[src/rtl/gray_codec_pkg.sv]
// Shared constants and helpers for the Gray code converter.
package gray_codec_pkg;

    localparam int GRAY_W_DEFAULT = 8;

    localparam logic MODE_B2G = 1'b0;  // binary in, Gray out
    localparam logic MODE_G2B = 1'b1;  // Gray in, binary out

    // Number of set bits in a word of up to 32 bits (narrower words are zero-extended).
    function automatic logic [5:0] popcount32(input logic [31:0] v);
        logic [5:0] n;
        n = 6'd0;
        for (int i = 0; i < 32; i++) begin
            n = n + 6'(v[i]);
        end
        return n;
    endfunction

endpackage

[src/rtl/gray_codec_if.sv]
// Stream bundle for gray_codec: one input channel and one output channel.
// Handshake: a beat moves on a rising clk edge when valid && ready on that
// channel; the sender holds valid and payload stable until that happens, and
// ready may depend combinationally on the receiver's state.
interface gray_codec_if #(
    parameter int W = 8
);
    logic         in_valid;
    logic         in_ready;
    logic [W-1:0] in_data;
    logic         in_mode;
    logic         out_valid;
    logic         out_ready;
    logic [W-1:0] out_data;
    logic         out_mode;
    logic         out_err;

    // Converter side.
    modport slave (
        input  in_valid, in_data, in_mode, out_ready,
        output in_ready, out_valid, out_data, out_mode, out_err
    );

    // Producer/consumer side.
    modport master (
        output in_valid, in_data, in_mode, out_ready,
        input  in_ready, out_valid, out_data, out_mode, out_err
    );
endinterface

[src/rtl/gray_xfm.sv]
// Combinational binary<->Gray transform, direction selected per word.
module gray_xfm
    import gray_codec_pkg::*;
#(
    parameter int W = GRAY_W_DEFAULT
) (
    input  logic [W-1:0] din,
    input  logic         mode,
    output logic [W-1:0] dout
);

    logic [W-1:0] b2g;
    logic [W-1:0] g2b;

    // Each binary bit is the XOR of all Gray bits at or above it.
    always_comb begin
        b2g = din ^ (din >> 1);
        g2b = '0;
        for (int i = 0; i < W; i++) begin
            g2b[i] = ^(din >> i);
        end
        dout = (mode == MODE_G2B) ? g2b : b2g;
    end

endmodule

[src/rtl/gray_codec.sv]
// Two-stage pipelined Gray/binary converter with valid/ready flow control.
// S1 registers the raw word and mode; S2 registers the converted word.
// Optional Gray adjacency checker: define GRAY_CODEC_ADJ_CHK_EN.
module gray_codec
    import gray_codec_pkg::*;
#(
    parameter int W = GRAY_W_DEFAULT
) (
    input  logic         clk,
    input  logic         rst_n,
    gray_codec_if.slave  bus,
    input  logic         clr_err,
    output logic         err_sticky
);

    logic         rdy_en;
    logic         s1_valid, s1_mode, s1_err;
    logic [W-1:0] s1_data;
    logic         s2_valid, s2_mode, s2_err;
    logic [W-1:0] s2_data;
    logic [W-1:0] xfm_out;
    logic         s1_adv, s2_adv, in_fire, out_fire;
    logic         beat_err;

    assign s2_adv   = !s2_valid || bus.out_ready;
    assign s1_adv   = !s1_valid || s2_adv;
    // rdy_en keeps in_ready low during reset and lifts it at the first edge after release.
    assign bus.in_ready = rdy_en && s1_adv;
    assign in_fire  = bus.in_valid && bus.in_ready;
    assign out_fire = s2_valid && bus.out_ready;

    assign bus.out_valid = s2_valid;
    assign bus.out_data  = s2_data;
    assign bus.out_mode  = s2_mode;
    assign bus.out_err   = s2_err;

    gray_xfm #(.W(W)) u_xfm (
        .din  (s1_data),
        .mode (s1_mode),
        .dout (xfm_out)
    );

    // Input acceptance enable, held off while in reset.
    always_ff @(posedge clk or negedge rst_n) begin
        if (!rst_n) rdy_en <= 1'b0;
        else        rdy_en <= 1'b1;
    end

    // Stage 1: capture raw word, mode and adjacency flag.
    always_ff @(posedge clk or negedge rst_n) begin
        if (!rst_n) begin
            s1_valid <= 1'b0;
            s1_data  <= '0;
            s1_mode  <= 1'b0;
            s1_err   <= 1'b0;
        end else if (s1_adv) begin
            s1_valid <= in_fire;
            if (in_fire) begin
                s1_data <= bus.in_data;
                s1_mode <= bus.in_mode;
                s1_err  <= beat_err;
            end
        end
    end

    // Stage 2: capture the converted word with its mode and flag.
    always_ff @(posedge clk or negedge rst_n) begin
        if (!rst_n) begin
            s2_valid <= 1'b0;
            s2_data  <= '0;
            s2_mode  <= 1'b0;
            s2_err   <= 1'b0;
        end else if (s2_adv) begin
            s2_valid <= s1_valid;
            if (s1_valid) begin
                s2_data <= xfm_out;
                s2_mode <= s1_mode;
                s2_err  <= s1_err;
            end
        end
    end

`ifdef GRAY_CODEC_ADJ_CHK_EN
    logic [W-1:0] hist_q;
    logic         hist_valid;
    logic [5:0]   diff_bits;

    assign diff_bits = popcount32(32'(bus.in_data ^ hist_q));
    assign beat_err  = (bus.in_mode == MODE_G2B) && hist_valid && (diff_bits != 6'd1);

    // History of the last accepted Gray-input word; clear takes priority.
    always_ff @(posedge clk or negedge rst_n) begin
        if (!rst_n) begin
            hist_q     <= '0;
            hist_valid <= 1'b0;
        end else if (clr_err) begin
            hist_valid <= 1'b0;
        end else if (in_fire && bus.in_mode == MODE_G2B) begin
            hist_q     <= bus.in_data;
            hist_valid <= 1'b1;
        end
    end

    // Sticky error: set when a flagged beat leaves, set beats a coincident clear.
    always_ff @(posedge clk or negedge rst_n) begin
        if (!rst_n)                 err_sticky <= 1'b0;
        else if (out_fire && s2_err) err_sticky <= 1'b1;
        else if (clr_err)           err_sticky <= 1'b0;
    end
`else
    logic clr_err_unused;
    logic out_fire_unused;

    assign clr_err_unused  = clr_err;
    assign out_fire_unused = out_fire;
    assign beat_err        = 1'b0;
    assign err_sticky      = 1'b0;
`endif

endmodule

[src/flat_wrapper.sv]
// flat-port wrapper written by rule: the top's interface ports become plain ports
module gray_codec_flat import gray_codec_pkg::*;
#(
    parameter int W = GRAY_W_DEFAULT
)
  (clk, rst_n, clr_err, err_sticky, bus_in_valid, bus_in_data, bus_in_mode, bus_out_ready, bus_in_ready, bus_out_valid, bus_out_data, bus_out_mode, bus_out_err);
  gray_codec_if #(.W(W)) bus_i ();
  input  logic clk;
  input  logic rst_n;
  input  logic clr_err;
  output logic err_sticky;
  input wire logic [$bits(bus_i.in_valid)-1:0] bus_in_valid;
  input wire logic [$bits(bus_i.in_data)-1:0] bus_in_data;
  input wire logic [$bits(bus_i.in_mode)-1:0] bus_in_mode;
  input wire logic [$bits(bus_i.out_ready)-1:0] bus_out_ready;
  output wire logic [$bits(bus_i.in_ready)-1:0] bus_in_ready;
  output wire logic [$bits(bus_i.out_valid)-1:0] bus_out_valid;
  output wire logic [$bits(bus_i.out_data)-1:0] bus_out_data;
  output wire logic [$bits(bus_i.out_mode)-1:0] bus_out_mode;
  output wire logic [$bits(bus_i.out_err)-1:0] bus_out_err;
  assign bus_i.in_valid = bus_in_valid;
  assign bus_i.in_data = bus_in_data;
  assign bus_i.in_mode = bus_in_mode;
  assign bus_i.out_ready = bus_out_ready;
  assign bus_in_ready = bus_i.in_ready;
  assign bus_out_valid = bus_i.out_valid;
  assign bus_out_data = bus_i.out_data;
  assign bus_out_mode = bus_i.out_mode;
  assign bus_out_err = bus_i.out_err;
  gray_codec #(.W(W)) u_core (.clk(clk), .rst_n(rst_n), .bus(bus_i), .clr_err(clr_err), .err_sticky(err_sticky));
endmodule
[config.mk]
export PLATFORM = asap7
export DESIGN_NAME = gray_codec_flat
export DESIGN_NICKNAME = d
export VERILOG_FILES = /design/src/rtl/gray_codec_pkg.sv /design/src/rtl/gray_codec_if.sv /design/src/rtl/gray_xfm.sv /design/src/rtl/gray_codec.sv /design/src/flat_wrapper.sv
export SDC_FILE = /design/constraint.sdc
export NUM_CORES = 1
export LEC_CHECK = 0
export BUFFER_PORTS_ARGS = -buffer_cell BUFx4_ASAP7_75t_R
export CORE_UTILIZATION = 30
export CORNER = TC
export DETAILED_ROUTE_END_ITERATION = 10
export PLACE_DENSITY_LB_ADDON = 0.12
export SLEW_MARGIN = 20
export SYNTH_ARGS = -nofsm -noshare
export SYNTH_HDL_FRONTEND = slang
export SYNTH_SLANG_ARGS = --single-unit
[constraint.sdc]
# times in ps, capacitances in fF
create_clock -name clk -period 690 [get_ports clk]
set_input_delay 69 -clock clk [delete_from_list [all_inputs] [get_ports clk]]
set_output_delay 69 -clock clk [all_outputs]
set_load 0.5 [all_outputs]
==> results of run 1 <==
-- registers in the layout (all words and copies together), names as in the netlist --
name,count
u_core.bus.out_data,8
u_core.bus.out_mode,1
u_core.bus.out_valid,1
u_core.rdy_en,1
u_core.s1_data,8
u_core.s1_mode,1
u_core.s1_valid,1
-- routing by layer --
metal | vias to the layer above | track usage (%) | share of wire [%]
M1 | 417 | - | -
M2 | 543 | 7.46 | 38
M3 | 39 | 7.63 | 47
M4 | 19 | 1.84 | 7.6
M5 | 0 | 2.02 | 6.9
M6 | 0 | 0 | 0
M7 | - | 0 | 0
-- final cells by class --
class / count / share of cell area (%)
Timing Repair Buffer: 23 / 10.9
Tie cell: 24 / 4.86
Inverter: 15 / 3.04
Clock inverter: 1 / 0.405
Multi-Input combinational cell: 71 / 35.7
Tap cell: 54 / 7.29
Sequential cell: 21 / 36.9
Clock buffer: 3 / 1.01
-- logic make-up after synthesis --
group	Yosys count	synth area share, %
simple gates	35	18.6
compound gates	23	14.3
buf+inv	22	6.98
flops	21	47.0
xor+xnor	13	12.6
other cells	2	0.517
-- where the power goes --
part | total, uW | leakage (uW) | switching, uW | internal, uW
logic | 60.2 | 0.00894 | 23.7 | 36.5
clock network | 17.3 | 0.000307 | 12.0 | 5.24
registers | 49.5 | 0.00367 | 6.15 | 43.4
-- placed cells by master (no fill, tap or decap), types with 4 or more instances in the layout --
cell type    synthesis  routed
AND2x2               5       5
BUFx4                0      23
NOR2x1              14      14
INVx1               15      15
NAND2x1              4       4
AO21x1              16      16
XNOR2x2              7       7
DFFASRHQNx1         21      21
OR3x1                5       5
TIEHIx1              1      22
-- through the flow --
| step | setup slack, ps | hold WS [ps] | util (%) | cells | instance area (sq um) |
|---|---|---|---|---|---|
| floorplan | 445 | 47.8 | - | 138 | 17.9 |
| global placement | 425 | 69.8 | 39.2 | 208 | 21.3 |
| detailed placement | 422 | 70.3 | 39.2 | 208 | 21.3 |
| CTS | 404 | 18.4 | 39.7 | 212 | 21.6 |
| global route | 399 | 15.8 | 39.7 | 212 | 21.6 |
| finish | 406 | 18.7 | 39.7 | 212 | 21.6 |
-- worst max path at each step --
stage                           start                endpoint  slack [ps]
floorplan           u_core.s1_data[6]  u_core.bus.out_data[1]         445
global placement        bus_out_ready       u_core.s1_data[6]         425
detailed placement      bus_out_ready       u_core.s1_data[1]         422
CTS                   u_core.s1_valid            bus_in_ready         404
global route          u_core.s1_valid            bus_in_ready         399
finish                u_core.s1_valid            bus_in_ready         406
==> summary.txt, run 1 <==
Logic synthesis
  • Top post-synthesis cells by area: DFFASRHQNx1 (47%), AO21x1 (8.3%), NOR2x1 (7.2%), XNOR2x2 (6.6%), INVx1 (3.9%)
  • Async set-reset flop share out of synthesis: 100%
  • Cells after synthesis: 116
  • Syn avg cell area: 0.146 sq um
  • Sequential area share after synthesis: 47.0%
  • Post-Syn Area: 16.9 sq um
  • Post-synth top flop: DFFASRHQNx1
  • Ys Warns: 1
  • Top cells by count, synth: DFFASRHQNx1 (21), AO21x1 (16), INVx1 (15), NOR2x1 (14), XNOR2x2 (7)
  • #FFs+latches synth: 21
  • Post-synth top area cell: DFFASRHQNx1
  • Cell variety after synth: 23
  • Top-area cell type share of the netlist area: 47.0%
  • Count leader, synth: DFFASRHQNx1

Pwr
  • PnR Total Power: 127 uW
  • Power Density: 5880 mW/mm^2
  • Maximum vdd drop: 0.000895 V
  • P_leak: 0.0129 uW

Setup path
  • Crit end category: output pin
  • Crit start category: register
  • Reg-to-Reg Start: u_core.s1_data[6]
  • CP bufs+invs: 1
  • Reg2Reg Setup Slack: 427 ps
  • Worst R2R Path Depth: 5
  • CP Depth: 3
  • Critical path class: register to output pin
  • Crit path required time: 621 ps
  • Peak fanout along the critical path: 5
  • Worst path cell trace: OR3x1 > AND2x2 > BUFx4
  • CP max stage cell: DFFASRHQNx1
  • Critical path arrival: 215 ps
  • CP top delay family: flip-flops
  • R2r endpoint: u_core.bus.out_data[1]
  • Max stage delay on crit path: 81 ps

GRT
  • All-Layer GR Usage: 3.85%
  • Number of global-route vias before repair: 1017
  • Largest net degree at the start of global routing: 22
  • Overflow after GRT: 0
  • First-pass GRT wire length: 439 um

Detailed routing
  • M2 WL: 100 um
  • Vias per cell: 4.80
  • DRT Pass-1 Iters: 2
  • Via Count: 1018
  • DRT iter0 DRCs: 20
  • Final ANT Viol Nets: 0
  • Final WL: 262 um
  • M4 WL: 20 um
  • # DRC: 0
  • Post-DR wirelength/cell: 1.24 um
  • M3 wire length: 122 um

Final layout
  • Syn-to-layout area delta: 27.6%
  • Share of cells above drive strength 1: 31.6%
  • Number of diodes: 0
  • Multi-input logic area: 7.70 sq um
  • Register area: 7.96 sq um
  • Post-layout nets: 173
  • Fill cells: 296

STA
  • Setup Skew: 4.96 ps
  • Worst slew margin: 49.8%
  • Min Tclk post-route: 284 ps
  • Final slew viol count: 0
  • Period utilization: 41.2%
  • Setup TNS: 0 ps
  • Least-Margin Pin Slew: 160 ps
  • Max Fclk: 3.52 GHz
  • Final setup violation count: 0
  • RSZ-0062 raised after global routing: false
  • Fin. Hold Viols: 0

Floorplanning
  • Die Area: 90.5 sq um
  • Core area: 54.3 sq um
  • I/O Pins: 27
  • Die Y: 9.51 um
  • Initial core utilization: 31.2%
  • Row count: 27
  • Die width: 9.51 um

Outcome
  • Status: complete, no violations

Clock tree
  • Clock buffer depth: 2
  • Cts repair resizes: 0
  • Cts hold-fix bufs: 0
  • Setup Fix Bufs, Post-CTS: 0
  • CTS clock-pin slew for the worst setup and hold paths: 40 ps
  • CTS Sinks: 21
  • Total CTS buffers: 3
  • H-tree depth: 1
  • TritonCTS clock tree: built
  • Clock Latency Late Sink: 49 ps
  • Root Driver: BUFx2

Flow run
  • Max-Cap Viols: 0

Place
  • IO Port Bufs: 23
  • HPWL Detailed: 207 um
  • Gpl congestion: 0.489

Min path
  • Worst min path class: primary input to async pin
Note: power is estimated with default switching activity, not from simulation.
==> inputs of run 2 (changes only) <==
==> constraint.sdc (replaced) <==
# times in ps, capacitances in fF
create_clock -name clk -period 280 [get_ports clk]
set_input_delay 28 -clock clk [delete_from_list [all_inputs] [get_ports clk]]
set_output_delay 28 -clock clk [all_outputs]
set_load 0.5 [all_outputs]
==> summary.txt, run 2 (synthesis gave the netlist of run 1 again) <==
Setup path
  • CP max stage cell: DFFASRHQNx1
  • Critical path arrival: 292 ps (+77 ps)
  • Crit path required time: 312 ps (-309 ps)
  • Peak fanout along the critical path: 3 (-2)
  • Worst path cell trace: XNOR2x1 > XOR2x2 > XNOR2x2 > NAND3x1 > AO31x2
  • Crit end category: register
  • Worst R2R Path Depth: 5 (unchanged)
  • Crit start category: register
  • Max stage delay on crit path: 81 ps (about the same)
  • Critical path class: register to register

STA
  • Fin. Hold Viols: 0 (unchanged)
  • Min Tclk post-route: 260 ps
  • Setup TNS: 0 ps (unchanged)
  • Setup Skew: 4.95 ps (-0.00431 ps)
  • Final setup violation count: 0 (unchanged)
  • RSZ-0062 raised after global routing: false
  • Final slew viol count: 0 (unchanged)
  • Fin worst setup slack: 20.0 ps (-386 ps)
  • Least-Margin Pin Slew: 94.4 ps (-66.1 ps)
  • Period utilization: 92.9%
  • Worst slew margin: 70.5% (+21 points)
  • Max Fclk: 3.85 GHz

Place
  • DP Worst Slack: 25.5 ps (-397 ps)
  • IO Port Bufs: 23 (unchanged)
  • Gpl congestion: 0.489 (about the same)
  • HPWL Detailed: 212 um (+2.3%)

Pwr
  • P_leak: 0.0144 uW (+11%)
  • Power Density: 14400 mW/mm^2 (+150%)
  • Maximum vdd drop: 0.00336 V (+280%)

Final layout
  • Post-layout nets: 188 (+8.7%)
  • Core Util, Final: 42.1% (+2.3 points)
  • Most frequent cells in the layout: BUFx4 (23), TIEHIx1 (22), DFFASRHQNx1 (21), AO21x1 (16), INVx1 (15)
  • Syn-to-layout area delta: 35.1%
  • Commonest non-fill, non-tap cell in the layout: BUFx4
  • Number of diodes: 0 (unchanged)
  • Share of cells above drive strength 1: 37.6% (+5.9 points)

Clock tree
  • Total CTS buffers: 3 (unchanged)
  • H-tree depth: 1 (unchanged)
  • TritonCTS clock tree: built
  • CTS Sinks: 21 (unchanged)
  • Clock buffer depth: 2 (unchanged)
  • CTS clock-pin slew for the worst setup and hold paths: 38 ps (-2 ps)
  • Clock Latency Late Sink: 48 ps (about the same)
  • Root Driver: BUFx2
  • Setup Fix Bufs, Post-CTS: 0 (unchanged)

GRT
  • All-Layer GR Usage: 4.18% (+0.33 points)
  • First-pass GRT wire length: 477 um (+8.7%)
  • Largest net degree at the start of global routing: 22 (unchanged)
  • Number of global-route vias before repair: 1089 (+7.1%)
  • Overflow after GRT: 0 (unchanged)

Floorplanning
  • Die Y: 9.51 um (unchanged)
  • Die Area: 90.5 sq um (unchanged)
  • I/O Pins: 27 (unchanged)
  • Row count: 27 (unchanged)
  • Initial core utilization: 31.2% (unchanged)
  • Die width: 9.51 um (unchanged)
  • Core area: 54.3 sq um (unchanged)

Min path
  • Worst min path class: primary input to register
  • Hold path depth: 3

Detailed routing
  • Via Count: 1091 (+7.2%)
  • Vias per cell: 4.81 (about the same)
  • DRT iter0 DRCs: 18 (-10%)
  • # DRC: 0 (unchanged)
  • Final ANT Viol Nets: 0 (unchanged)
  • Final WL: 271 um (+3.4%)
  • Post-DR wirelength/cell: 1.19 um (-3.4%)
  • DRT Pass-1 Iters: 2 (unchanged)

Flow run
  • Max-Cap Viols: 0 (unchanged)

Outcome
  • Status: complete, no violations
==> run 2: cell count changes in the layout (fill, tap and decap cells not counted), sizes merged <==
cell,change
INV,-1
BUF,+16
==> run 2: area by class of cell <==
class,count,area [sq um]
fillers,279,31.5
flip-flops and latches,21,7.96
multi-input cells,71,7.70
repair buffers,38,3.50
well taps,54,1.57
tie cells,24,1.05
inverters,15,0.656
clock buffers,4,0.423
==> run 2: power breakdown <==
part	leakage (uW)	internal (uW)	switching, uW
Sequential	0.00367	107	13.2
Combinational	0.0102	94.0	61.7
Clock	0.000512	26.0	27.6
==> run 2: worst max-delay path, delay by kind of cell, from the launching register on <==
| family | cells | cell delay (ps) |
|---|---|---|
| xor+xnor | 3 | 122 |
| flops | 1 | 81 |
| compound gates | 1 | 22 |
| simple gates | 1 | 19 |
==> run 2: path summary, 6_finish.rpt <==
kind | start | endpoint | slack [ps]
max reg2reg | u_core.s1_data[6] | u_core.bus.out_data[1] | 20
min | bus_in_data[4] | u_core.s1_data[4] | 17
max in group asynchronous | rst_n | u_core.bus.out_data[1] | 230
min reg2reg | u_core.bus.out_data[5] | u_core.bus.out_data[5] | 67
min in group asynchronous | rst_n | u_core.s1_data[5] | 20
max | u_core.s1_data[6] | u_core.bus.out_data[1] | 20
==> run 2: stage by stage <==
| step | hold WS (ps) | instances | total power (uW) | cell area (sq um) |
|---|---|---|---|---|
| final | 16.5 | 227 | 330 | 22.9 |
| after global routing | 11.9 | 227 | 344 | 22.9 |
| after CTS | 0.469 | 224 | 333 | 22.6 |
| after detailed placement | 39.6 | 212 | 278 | 21.6 |
| after global placement | 39.3 | 212 | 276 | 21.6 |
| after floorplan | 6.84 | 138 | 234 | 17.9 |
==> run 2: timing repair <==
action / CTS / global route
gates resized for setup: 0 / 0
setup endpoints to repair: 0 / 0
hold buffers: 8 / 3
endpoints found under the hold margin: 27 / 3
==> run 2: metal layers <==
layer	vias to the layer above	track usage, %	wire length, um
M7	-	0	0
M6	0	0	0
M5	0	2.11	15
M4	19	1.84	18
M3	39	8.05	130
M2	587	8.58	106
M1	446	-	-
==> inputs of run 3 (changes only) <==
--- a/config.mk
+++ b/config.mk
@@ -5,6 +5,7 @@
 export SDC_FILE = /design/constraint.sdc
 export NUM_CORES = 1
 export LEC_CHECK = 0
+export ABC_AREA = 1
 export BUFFER_PORTS_ARGS = -buffer_cell BUFx4_ASAP7_75t_R
 export CORE_UTILIZATION = 30
 export CORNER = TC
==> summary.txt, run 3 <==
Detailed routing
  • Final WL: 264 um (-2.6%)
  • DRT iter0 DRCs: 11 (-7)
  • Via Count: 1026 (-6.0%)
  • Final ANT Viol Nets: 0 (unchanged)
  • DRT Pass-1 Iters: 2 (unchanged)
  • Post-DR wirelength/cell: 1.19 um (-0.39%)
  • # DRC: 0 (unchanged)
  • Vias per cell: 4.62 (-3.8%)

Floorplanning
  • Core area: 58.0 sq um (+6.7%)
  • Initial core utilization: 30.9% (-0.27 points)
  • Die width: 9.73 um (+2.3%)
  • I/O Pins: 27 (unchanged)
  • Row count: 28 (+3.7%)
  • Die Y: 9.73 um (+2.3%)
  • Die Area: 94.6 sq um (+4.6%)

Final layout
  • Fill cells: 303 (+8.6%)
  • Commonest non-fill, non-tap cell in the layout: BUFx4
  • Register area: 7.96 sq um (unchanged)
  • Multi-input logic area: 8.18 sq um (+6.2%)
  • Most frequent cells in the layout: BUFx4 (23), TIEHIx1 (22), DFFASRHQNx1 (21), INVx1 (15), NOR2x1 (14)
  • Share of cells above drive strength 1: 40.4% (+2.8 points)
  • Fin cells: 222 (-2.2%)
  • Syn-to-layout area delta: 26.5%
  • Post-layout nets: 181 (-3.7%)
  • Number of diodes: 0 (unchanged)

Clock tree
  • H-tree depth: 1 (unchanged)
  • TritonCTS clock tree: built
  • CTS clock-pin slew for the worst setup and hold paths: 36 ps (-2 ps)
  • Clock Latency Late Sink: 47 ps (about the same)
  • Total CTS buffers: 3 (unchanged)
  • CTS Sinks: 21 (unchanged)
  • Clock buffer depth: 2 (unchanged)
  • Root Driver: BUFx2

GRT
  • First-pass GRT wire length: 461 um (-3.4%)
  • All-Layer GR Usage: 3.75% (-0.43 points)
  • Overflow after GRT: 0 (unchanged)
  • Largest net degree at the start of global routing: 22 (unchanged)
  • Number of global-route vias before repair: 1050 (-3.6%)

STA
  • Period utilization: 85.5% (-7.3 points)
  • Least-Margin Pin Slew: 93.9 ps (-0.504 ps)
  • Min Tclk post-route: 240 ps (-20.5 ps)
  • Worst slew margin: 70.7% (+0.16 points)
  • Fin worst setup slack: 40.5 ps (+20.5 ps)
  • Fin. Hold Viols: 0 (unchanged)
  • Final setup violation count: 0 (unchanged)
  • RSZ-0062 raised after global routing: false
  • Max Fclk: 4.18 GHz (+8.6%)
  • Setup TNS: 0 ps (unchanged)
  • Final slew viol count: 0 (unchanged)
  • Setup Skew: 4.19 ps (-0.766 ps)

Logic synthesis
  • #FFs+latches synth: 21 (unchanged)
  • Ys Warns: 1 (unchanged)
  • Count leader, synth: DFFASRHQNx1
  • Top post-synthesis cells by area: DFFASRHQNx1 (44%), XOR2x2 (9.0%), NOR2x1 (6.8%), AO21x2 (6.3%), XNOR2x2 (4.5%)
  • Post-synth top flop: DFFASRHQNx1
  • Post-synth top area cell: DFFASRHQNx1
  • Top-area cell type share of the netlist area: 44.5% (-2.6 points)
  • Top cells by count, synth: DFFASRHQNx1 (21), INVx1 (15), NOR2x1 (14), AO21x2 (11), XOR2x2 (10)
  • Sequential area share after synthesis: 44.5% (-2.6 points)
  • Post-Syn Area: 17.9 sq um (+5.8%)
  • Syn avg cell area: 0.152 sq um (+4.0%)
  • Cell variety after synth: 23 (unchanged)
  • Async set-reset flop share out of synthesis: 100% (unchanged)
  • Cells after synthesis: 118 (+1.7%)

Setup path
  • Worst R2R Path Depth: 5 (unchanged)
  • Reg-to-Reg Start: u_core.s1_data[5]
  • Critical path arrival: 212 ps (-81 ps)
  • Reg2Reg Setup Slack: 46 ps (+26 ps)
  • R2r endpoint: u_core.bus.out_data[2]
  • Crit path required time: 252 ps (-60 ps)
  • Crit start category: register
  • Peak fanout along the critical path: 3 (unchanged)
  • Critical path class: register to output pin
  • Crit end category: output pin

Pwr
  • Power Density: 14300 mW/mm^2 (-0.50%)
  • Maximum vdd drop: 0.00189 V (-44%)
  • PnR Total Power: 325 uW (-1.4%)
  • P_leak: 0.0139 uW (-3.3%)

Min path
  • Hold path depth: 2 (-1)
  • Worst min path class: primary input to register
  • Hold Crit Start: bus_in_data[4]
  • WHS Endpoint: u_core.s1_data[4]

Place
  • IO Port Bufs: 23 (unchanged)
  • DP Worst Slack: 46.3 ps (+20.8 ps)
  • Gpl congestion: 0.493 (+0.74%)
  • HPWL Detailed: 207 um (-2.2%)
  • Placed Cells: 213 (+0.47%)

Outcome
  • Status: complete, no violations

Flow run
  • Max-Cap Viols: 0 (unchanged)
## run 3: logic make-up (layout without fill, tap and decap cells)
kind of cell    after synthesis  in the layout  synth area share, %
xor+xnor                     16             16                 14.4
simple gates                 27             27                 13.8
other cells                   2             24                0.489
buf+inv                      23             49                 9.36
compound gates               29             29                 17.4
flops                        21             21                 44.5
## run 3: area by class of cell
| type | instances | share of cell area [%] |
|---|---|---|
| Timing Repair Buffer | 29 | 12.4 |
| Inverter | 16 | 3.28 |
| Multi-Input combinational cell | 72 | 36.1 |
| Sequential cell | 21 | 35.1 |
| Clock buffer | 4 | 1.29 |
| Tie cell | 24 | 4.63 |
| Tap cell | 56 | 7.21 |
## run 3: per-layer routing
metal	vias up	global-route usage, %	wire, um
M1	431	-	-
M2	543	7.90	109
M3	35	7.28	125
M4	17	1.39	16
M5	0	1.76	12
M6	0	0	0
M7	-	0	0
## run 3: what timing repair did
item                       in CTS  in global routing
hold buffers                    3                  2
hold endpoints to repair       22                  2
setup buffers                   0                  0
setup endpoints to repair       0                  0
gates resized for setup         0                  0
## run 3: worst max path at each step
stage                              to  slack [ps]                 start  cells past startpoint
2_1_floorplan       u_core.s1_data[0]          58  u_core.bus.out_valid                      7
3_3_place_gp   u_core.bus.out_data[2]          48     u_core.s1_data[5]                      5
3_5_place_dp   u_core.bus.out_data[2]          46     u_core.s1_data[5]                      5
4_1_cts                  bus_in_ready          37  u_core.bus.out_valid                      4
5_1_grt                  bus_in_ready          32  u_core.bus.out_valid                      4
6_report                 bus_in_ready          40  u_core.bus.out_valid                      4
## run 3: worst max-delay path, cell delays in order (launching register included)
cell         delay, ps
DFFASRHQNx1         79
NOR2x2              22
AO21x2              32
INVx4                8
BUFx4               22
## run 3: power by group
part           switching, uW  internal, uW  leakage, uW
Clock                   26.7          14.6     0.000273
Combinational           64.5          94.6      0.00998
Sequential              18.0           107      0.00363
Total                    109           216       0.0139
## run 3: per-stage QoR
stage               area, sq um  util, %  hold WS [ps]
finish                     22.7     39.1          4.90
global route               22.7     39.1       0.00375
CTS                        22.5     38.8          1.68
detailed placement         22.0     38.0          39.6
global placement           22.0     38.0          39.2
floorplan                  18.9        -          6.84
